==> config.mk <==
export PLATFORM = asap7
export DESIGN_NAME = branch_redirect_ctrl
export DESIGN_NICKNAME = d
export VERILOG_FILES = /design/src/rtl/branch_redirect_ctrl_pkg.sv /design/src/rtl/branch_redirect_ctrl_sat_counter.sv /design/src/rtl/branch_redirect_ctrl.sv
export SDC_FILE = /design/constraint.sdc
export NUM_CORES = 1
export LEC_CHECK = 0
export ABC_AREA = 1
export BUFFER_PORTS_ARGS = -buffer_cell BUFx2_ASAP7_75t_R
export CORE_MARGIN = 1
export CORE_UTILIZATION = 50
export CORNER = BC
export CTS_BUF_LIST = BUFx16f_ASAP7_75t_R
export DETAILED_ROUTE_END_ITERATION = 16
export GPL_ROUTABILITY_DRIVEN = 0
export PLACE_DENSITY = 0.75
export SYNTH_ARGS = -nofsm -noshare
export SYNTH_HDL_FRONTEND = slang
export SYNTH_SLANG_ARGS = --single-unit
==> constraint.sdc <==
# times in ps, capacitances in fF
create_clock -name clk -period 320 [get_ports clk]
set_input_delay 16 -clock clk [delete_from_list [all_inputs] [get_ports clk]]
set_output_delay 16 -clock clk [all_outputs]
set_load 2 [all_outputs]
==> src/rtl/branch_redirect_ctrl_pkg.sv <==
// rtl/branch_redirect_ctrl_pkg.sv - shared types and helpers for the branch redirect controller
package branch_redirect_ctrl_pkg;

  typedef enum logic {
    BCTL_IDLE = 1'b0,
    BCTL_PEND = 1'b1
  } bctl_state_e;

  localparam int unsigned BCTL_ADDR_W = 32;
  localparam int unsigned BCTL_CNT_W  = 32;

  // A branch in ID whose operands are final and may be resolved this cycle.
  function automatic logic branch_resolvable(input logic valid, input logic is_branch,
                                             input logic src_ready);
    return valid & is_branch & src_ready;
  endfunction

endpackage

==> src/rtl/branch_redirect_ctrl_sat_counter.sv <==
// rtl/branch_redirect_ctrl_sat_counter.sv - saturating event counter, sticks at all-ones
module sat_counter
  import branch_redirect_ctrl_pkg::*;
#(
  parameter int unsigned W = BCTL_CNT_W
) (
  input  logic         clk,
  input  logic         rst,
  input  logic         inc,
  output logic [W-1:0] count
);

  logic [W-1:0] count_q;
  logic [W-1:0] count_d;

  always_comb begin
    count_d = count_q;
    if (inc && (count_q != {W{1'b1}})) begin
      count_d = count_q + {{(W-1){1'b0}}, 1'b1};
    end
  end

  always_ff @(posedge clk or posedge rst) begin
    if (rst) begin
      count_q <= '0;
    end else begin
      count_q <= count_d;
    end
  end

  assign count = count_q;

endmodule

==> src/rtl/branch_redirect_ctrl.sv <==
// rtl/branch_redirect_ctrl.sv - turns the resolved ID-stage branch into a held PC redirect for IF
module branch_redirect_ctrl
  import branch_redirect_ctrl_pkg::*;
#(
  parameter int unsigned ADDR_W = BCTL_ADDR_W,
  parameter int unsigned CNT_W  = BCTL_CNT_W
) (
  input  logic              clk,
  input  logic              rst,
  input  logic              id_valid,
  input  logic              id_is_branch,
  input  logic              id_src_ready,
  input  logic              id_advance,
  input  logic              br_taken,
  input  logic [ADDR_W-1:0] br_target,
  input  logic              if_ready,
  input  logic              exc_flush,
  output logic              id_stall,
  output logic              redirect_valid,
  output logic [ADDR_W-1:0] redirect_addr,
  output logic              id_in_dslot,
  output logic [CNT_W-1:0]  cnt_branch,
  output logic [CNT_W-1:0]  cnt_taken,
  output logic [CNT_W-1:0]  cnt_stall
);

  bctl_state_e       state_q, state_d;
  logic              redirect_valid_q, redirect_valid_d;
  logic [ADDR_W-1:0] redirect_addr_q, redirect_addr_d;
  logic              ds_q, ds_d;
  logic              capture;
  logic              taken_capture;

  always_comb begin
    id_stall = id_valid & id_is_branch & (~id_src_ready | (state_q == BCTL_PEND)) & ~exc_flush;
    capture  = branch_resolvable(id_valid, id_is_branch, id_src_ready)
             & (state_q == BCTL_IDLE) & id_advance & ~exc_flush;
    taken_capture = capture & br_taken;

    state_d         = state_q;
    redirect_addr_d = redirect_addr_q;
    ds_d            = ds_q;

    // A flush wins over everything, including an IF handshake in the same cycle.
    if (exc_flush) begin
      state_d = BCTL_IDLE;
      ds_d    = 1'b0;
    end else if (capture) begin
      ds_d = 1'b1;
      if (br_taken) begin
        state_d         = BCTL_PEND;
        redirect_addr_d = br_target;
      end
    end else begin
      if ((state_q == BCTL_PEND) && if_ready) begin
        state_d = BCTL_IDLE;
      end
      if (id_valid && id_advance) begin
        ds_d = 1'b0;
      end
    end

    redirect_valid_d = (state_d == BCTL_PEND);
  end

  always_ff @(posedge clk or posedge rst) begin
    if (rst) begin
      state_q          <= BCTL_IDLE;
      redirect_valid_q <= 1'b0;
      redirect_addr_q  <= '0;
      ds_q             <= 1'b0;
    end else begin
      state_q          <= state_d;
      redirect_valid_q <= redirect_valid_d;
      redirect_addr_q  <= redirect_addr_d;
      ds_q             <= ds_d;
    end
  end

  assign redirect_valid = redirect_valid_q;
  assign redirect_addr  = redirect_addr_q;
  assign id_in_dslot    = ds_q & id_valid;

  sat_counter #(.W(CNT_W)) u_cnt_branch (
    .clk   (clk),
    .rst   (rst),
    .inc   (capture),
    .count (cnt_branch)
  );

  sat_counter #(.W(CNT_W)) u_cnt_taken (
    .clk   (clk),
    .rst   (rst),
    .inc   (taken_capture),
    .count (cnt_taken)
  );

  sat_counter #(.W(CNT_W)) u_cnt_stall (
    .clk   (clk),
    .rst   (rst),
    .inc   (id_stall),
    .count (cnt_stall)
  );

endmodule

==> results of run 1 <==
## path summary, 6_finish.rpt
check | start | endpoint | depth (start not counted)
setup / recovery | u_cnt_taken.count[4] | u_cnt_taken.count[29] | 8
hold / removal | id_advance | ds_q | 4
setup reg to reg | u_cnt_taken.count[4] | u_cnt_taken.count[29] | 8
hold reg to reg | u_cnt_stall.count[31] | u_cnt_stall.count[31] | 1
max in group asynchronous | rst | u_cnt_branch.count[12] | 5
min in group asynchronous | rst | redirect_addr[20] | 4
## layout by cell type (no fill, tap or decap), drive strengths merged
master / instances
NOR2: 208
XOR2: 59
AND4: 3
OA21: 3
INV: 192
AO21: 35
OAI21: 59
TIEHI: 130
NAND3: 15
NOR3: 27
AND3: 35
AND2: 32
DFFASRHQN: 130
AOI21: 33
AND5: 2
NAND2: 227
BUF: 270
XNOR2: 2
OR2: 2
## worst min-delay path: stages
cell and delay [ps]:
BUFx2 10, NAND2x1 9, AO21x1 17, BUFx2 13
## Yosys cell counts
master | number | area share
NAND2x2 | 8 | 0.0086
INVx1 | 173 | 0.056
OR2x2 | 2 | 0.0013
NOR3x1 | 26 | 0.031
NOR3x2 | 1 | 0.0022
OA21x2 | 3 | 0.0023
BUFx6f | 2 | 0.0022
AOI21x1 | 33 | 0.028
INVx3 | 2 | 0.0011
XOR2x2 | 59 | 0.070
NAND3x1 | 15 | 0.018
AND4x1 | 3 | 0.0023
XNOR2x2 | 2 | 0.0024
AO21x1 | 35 | 0.023
INVx2 | 2 | 0.00086
DFFASRHQNx1 | 130 | 0.36
BUFx4f | 2 | 0.0017
AND3x1 | 35 | 0.023
AND5x1 | 2 | 0.0017
NOR2x2 | 7 | 0.0075
NAND2x1 | 219 | 0.14
OAI21x1 | 59 | 0.051
BUFx3 | 3 | 0.0019
TIEHIx1 | 1 | 0.00032
NOR2x1 | 201 | 0.13
BUFx2 | 14 | 0.0075
AND2x2 | 32 | 0.021
## per-layer routing
metal | track usage | up-vias
M7 | 0 | -
M6 | 0 | 0
M5 | 0.0264 | 0
M4 | 0.0396 | 109
M3 | 0.215 | 595
M2 | 0.246 | 5465
M1 | - | 3873
## logic make-up after synthesis
logic type,synth area share
compound gates,0.104
flops,0.364
buf+inv,0.0713
other cells,0.000323
xor+xnor,0.0724
simple gates,0.387
## through the flow
stage	util	hold WS [ps]	power, uW	area, um^2	setup slack [ps]
2_1_floorplan	-	22.2	890	141	62.0
3_3_place_gp	0.587	27.1	1010	156	57.5
3_5_place_dp	0.587	27.7	1010	156	53.1
4_1_cts	0.628	0.0233	1870	167	51.3
5_1_grt	0.632	1.55	1920	168	36.7
6_report	0.632	1.93	1870	168	49.0
## state kept, by name, indices dropped and copies added, names as in the netlist
| name | cells |
|---|---|
| ds_q | 1 |
| redirect_addr | 32 |
| redirect_valid | 1 |
| u_cnt_branch.count | 32 |
| u_cnt_stall.count | 32 |
| u_cnt_taken.count | 32 |
## area by class of cell
type,instances,share of cell area
clock buffer,17,0.0324
timing repair buffer,253,0.112
tie,130,0.0338
multi-input combinational,742,0.453
tap,120,0.0208
inverter,177,0.0467
sequential,130,0.293
clock inverter,15,0.00772
## repair_timing
item,4_1_cts,5_1_grt
setup endpoints to repair,0,0
hold endpoints to repair,55,15
hold buffers,57,15
## power by group
part	total [uW]	switching, uW	internal (uW)
Clock	845	332	513
Sequential	574	63.6	510
Combinational	446	253	192
==> metrics.csv, run 1 <==
metric;value;unit
die_y;18.4;um
leakage;0.0879;uW
die_width;18.4;um
ant_nets;0;
cts_buffers;17;
drtIter0Drc;170;
top_layer_used;M5;
post-cts-setup-buffers;0;
drive_gt1_frac;0.276;
yosys_register_bits;130;
m2Wirelength;1.11;mm
syn_area_per_cell;0.126;um^2
vias;10000;
fmax;3690;MHz
rrSetupSlack;49;ps
io_buffers;171;
relSlewSlack;0.428;
grt.total_usage;0.107;
seq_area;49.3;um^2
powerDensity;11100;nW/um^2
dr_wl_m3;1.49;mm
drcViolationCount;0;
synth_area;135;um^2
hpwl;2.31;mm
finalClockSkew;12.0;ps
critical-path-top-delay-family;simple AND/OR/NAND/NOR gates;
grt_max_degree;66;
diodes;0;
crit_slowest_cell;DFFASRHQNx1;
wire_per_inst;1.91;um
clk_latency;52;ps
worstPathRequired;351;ps
h-tree-depth;4;
gr-total-overflow;0;
fin_crit;271;ps
core_area;266;um^2
avgViaCountPerCell;6.34;
area_growth;24.4;%
fill_cells;1509;
first_pass_iters;4;
wl_m4;330;um
routed_wl;3.02;mm
worstPathMaxFanout;13;
dp_cells;1480;
grt_pass1_vias;9338;
cts_root_buf;BUFx16f;
setup-tns-final;0;ps
cap_violations;0;
tritoncts;done;
seq_area_frac_synth;0.364;
path_clk_slew;10;ps
hold_viol;0;
rows;60;
crit_path_cell_trace;NOR2x1 -> NAND2x1 -> NOR2x1 -> NAND2x2 -> OAI21x1 -> INVx1 -> OAI21x1 -> NAND2x1;
num_io_pins;172;
clk_path_buf_depth;2;
drv_slew;0;
final_cells;1584;
cts_sinks;130;
worstPathArrival;302;ps
cp.buffers_inverters;1;
cts_resized;0;
initial_core_util;0.508;
layout.nets;1492;
cp_slowest_stage_delay;54;ps
die_area;340;um^2
finalSetupViolCount;0;
multi_input_area;76.3;um^2
grt_pass1_wl;4.75;mm
period_share;0.847;
start_kind;register;
hp-class;primary input to register;
postSynthCellCount;1071;
outcome;finished, final reports clean;
criticalPathCategory;register to register;
yosys_warnings;1;
ir_worst_vdd;8110;uV
worst_pin_slew;183;ps
synth_cell_types;27;
cp-end-kind;register;
rsz0062_at_grt;no;
Power figures use the tool's default switching activity.
==> inputs of run 2 (changes only) <==
clock period = 280 ps   (was 320 ps; I/O delays follow)
==> run 2 against run 1 <==
Compared with the run above: clock power is 14% higher; setup slack worse by 14 ps; die area unchanged; cell count up 0.25%; wire length decreased by 1.1%; non-clock buffer count rose by 5; hold slack better by 6.6 ps; sequential share of layout area is 0.091 points lower; sequential cell count stayed put; via count is 0.22% higher; clock skew shrank 6.1 ps; first-iteration DRC count rose by 12%; critical endpoint is now u_cnt_taken.count[16]; highest routed layer unchanged.
==> metrics.csv, run 2 (same netlist as run 1, synthesis figures left out) <==
metric;value;unit;change
outcome;finished, final reports clean;;unchanged
area_growth;24.7;%;was 24.4%
grt_pass1_wl;4.72;mm;was 4.75 mm
most-common-layout-cells;246 x BUFx2, 219 x NAND2x1, 201 x NOR2x1, 172 x INVx1;;was 243 x BUFx2, 219 x NAND2x1, 201 x NOR2x1, 172 x INVx1
grt_max_degree;66;;unchanged
hpwl;2.28;mm;was 2.31 mm
fill_cells;1487;;was 1,509
grt_pass1_vias;9281;;was 9,338
die_area;340;um^2;unchanged
cp.depth;8;;unchanged
worst_pin_slew;133;ps;was 183 ps
worstHoldStart;id_valid;;was id_advance
leakage;0.0881;uW;was 0.0879 uW
grt.total_usage;0.107;;about the same
criticalPathCategory;register to register;;unchanged
wl_m4;367;um;was 330 um
cp-end-kind;register;;unchanged
h-tree-depth;4;;unchanged
m2Wirelength;1.06;mm;was 1.11 mm
critical-path-top-delay-family;simple AND/OR/NAND/NOR gates;;unchanged
post-cts-setup-buffers;0;;unchanged
dr_wl_m3;1.47;mm;was 1.49 mm
layout.nets;1497;;was 1,492
hp-class;primary input to register;;unchanged
crit_path_cell_trace;NOR2x1 -> NAND2x2 -> NOR2x1 -> NAND2x2 -> OAI21x1 -> BUFx3 -> NAND2x1 -> OAI21x1;;was NOR2x1 -> NAND2x1 -> NOR2x1 -> NAND2x2 -> OAI21x1 -> INVx1 -> OAI21x1 -> NAND2x1
die_y;18.4;um;unchanged
final_util;0.634;;was 0.632
worstPathRequired;317;ps;was 351 ps
rr_worst_depth;8;;unchanged
drtIter0Drc;191;;was 170
num_io_pins;172;;unchanged
wire_per_inst;1.88;um;was 1.91 um
final_common_cell;BUFx2;;unchanged
multi_input_area;76.3;um^2;unchanged
drv_slew;0;;unchanged
io_buffers;171;;unchanged
drcViolationCount;0;;unchanged
fmax;4090;MHz;was 3690 MHz
ir_worst_vdd;8080;uV;was 8110 uV
avgViaCountPerCell;6.34;;about the same
cts_buffers;17;;unchanged
routed_wl;2.99;mm;was 3.02 mm
finalSetupViolCount;0;;unchanged
cap_violations;0;;unchanged
worst_r2r_endpoint;u_cnt_taken.count[16];;was u_cnt_taken.count[29]
clk_latency;48;ps;was 52 ps
start_kind;register;;unchanged
rsz0062_at_grt;no;;unchanged
cts_resized;0;;unchanged
ant_nets;0;;unchanged
worstPathArrival;282;ps;was 302 ps
setup-tns-final;0;ps;unchanged
period_share;0.874;;was 0.847
first_pass_iters;4;;unchanged
rrSetupSlack;35;ps;was 49 ps
finalPower;2130;uW;was 1870 uW
rows;60;;unchanged
die_width;18.4;um;unchanged
relSlewSlack;0.583;;was 0.428
worstPathMaxFanout;24;;was 13
drive_gt1_frac;0.278;;was 0.276
diodes;0;;unchanged
clk_path_buf_depth;2;;unchanged
finalClockSkew;5.95;ps;was 12.0 ps
vias;10100;;was 10.0k
whs_path_depth;4;;unchanged
fin_crit;245;ps;was 271 ps
powerDensity;12600;nW/um^2;was 11,100 nW/um^2
core_area;266;um^2;unchanged
holdBufCountCts;74;;was 57
whs;8.53;ps;was 1.93 ps
initial_core_util;0.508;;unchanged
hold_viol;0;;unchanged
cp.buffers_inverters;1;;unchanged
tritoncts;done;;unchanged
path_clk_slew;10;ps;about the same
r2r-start;u_cnt_taken.count[0];;was u_cnt_taken.count[4]
cp_slowest_stage_delay;51;ps;was 54 ps
cts_root_buf;BUFx16f;;unchanged
crit_slowest_cell;DFFASRHQNx1;;unchanged
gr-total-overflow;0;;unchanged
cts_sinks;130;;unchanged
seq_area;49.3;um^2;unchanged
whs_endpoint;ds_q;;unchanged
## run 2: layout make-up
type,count,share of cell area
tap,120,0.0207
multi-input combinational,742,0.452
timing repair buffer,258,0.114
tie,130,0.0337
sequential,130,0.292
inverter,177,0.0466
clock inverter,14,0.00882
clock buffer,17,0.0323
## run 2: how the worst max path moves through the flow
stage	slack (ps)	to	start
floorplan	24	ds_q	rst
global placement	48	u_cnt_stall.count[8]	u_cnt_stall.count[4]
detailed placement	43	u_cnt_stall.count[3]	u_cnt_stall.count[0]
CTS	32	u_cnt_stall.count[8]	u_cnt_stall.count[0]
global route	27	u_cnt_stall.count[8]	u_cnt_stall.count[0]
finish	35	u_cnt_taken.count[16]	u_cnt_taken.count[0]
## run 2: power breakdown
group,switching [uW],internal (uW)
clock,376,585
combinational,294,221
sequential,71.9,583
## run 2: per-stage QoR
stage | setup WS (ps) | area [um^2] | instances
floorplan | 24.0 | 141 | 1200
global placement | 47.6 | 156 | 1482
detailed placement | 42.9 | 156 | 1482
CTS | 32.5 | 169 | 1587
global route | 26.9 | 169 | 1588
finish | 35.3 | 169 | 1588
## run 2: tightest hold or removal path, stage by stage
cell and delay (ps):
BUFx2 13, NAND2x1 11, AO21x1 17, BUFx2 13
## run 2: per-layer routing
metal,vias up,global-route usage,part of all wire
M6,0,0,0
M2,5417,0.245,0.36
M1,3882,-,-
M7,-,0,0
M5,0,0.0241,0.028
M3,666,0.217,0.49
M4,99,0.0409,0.12
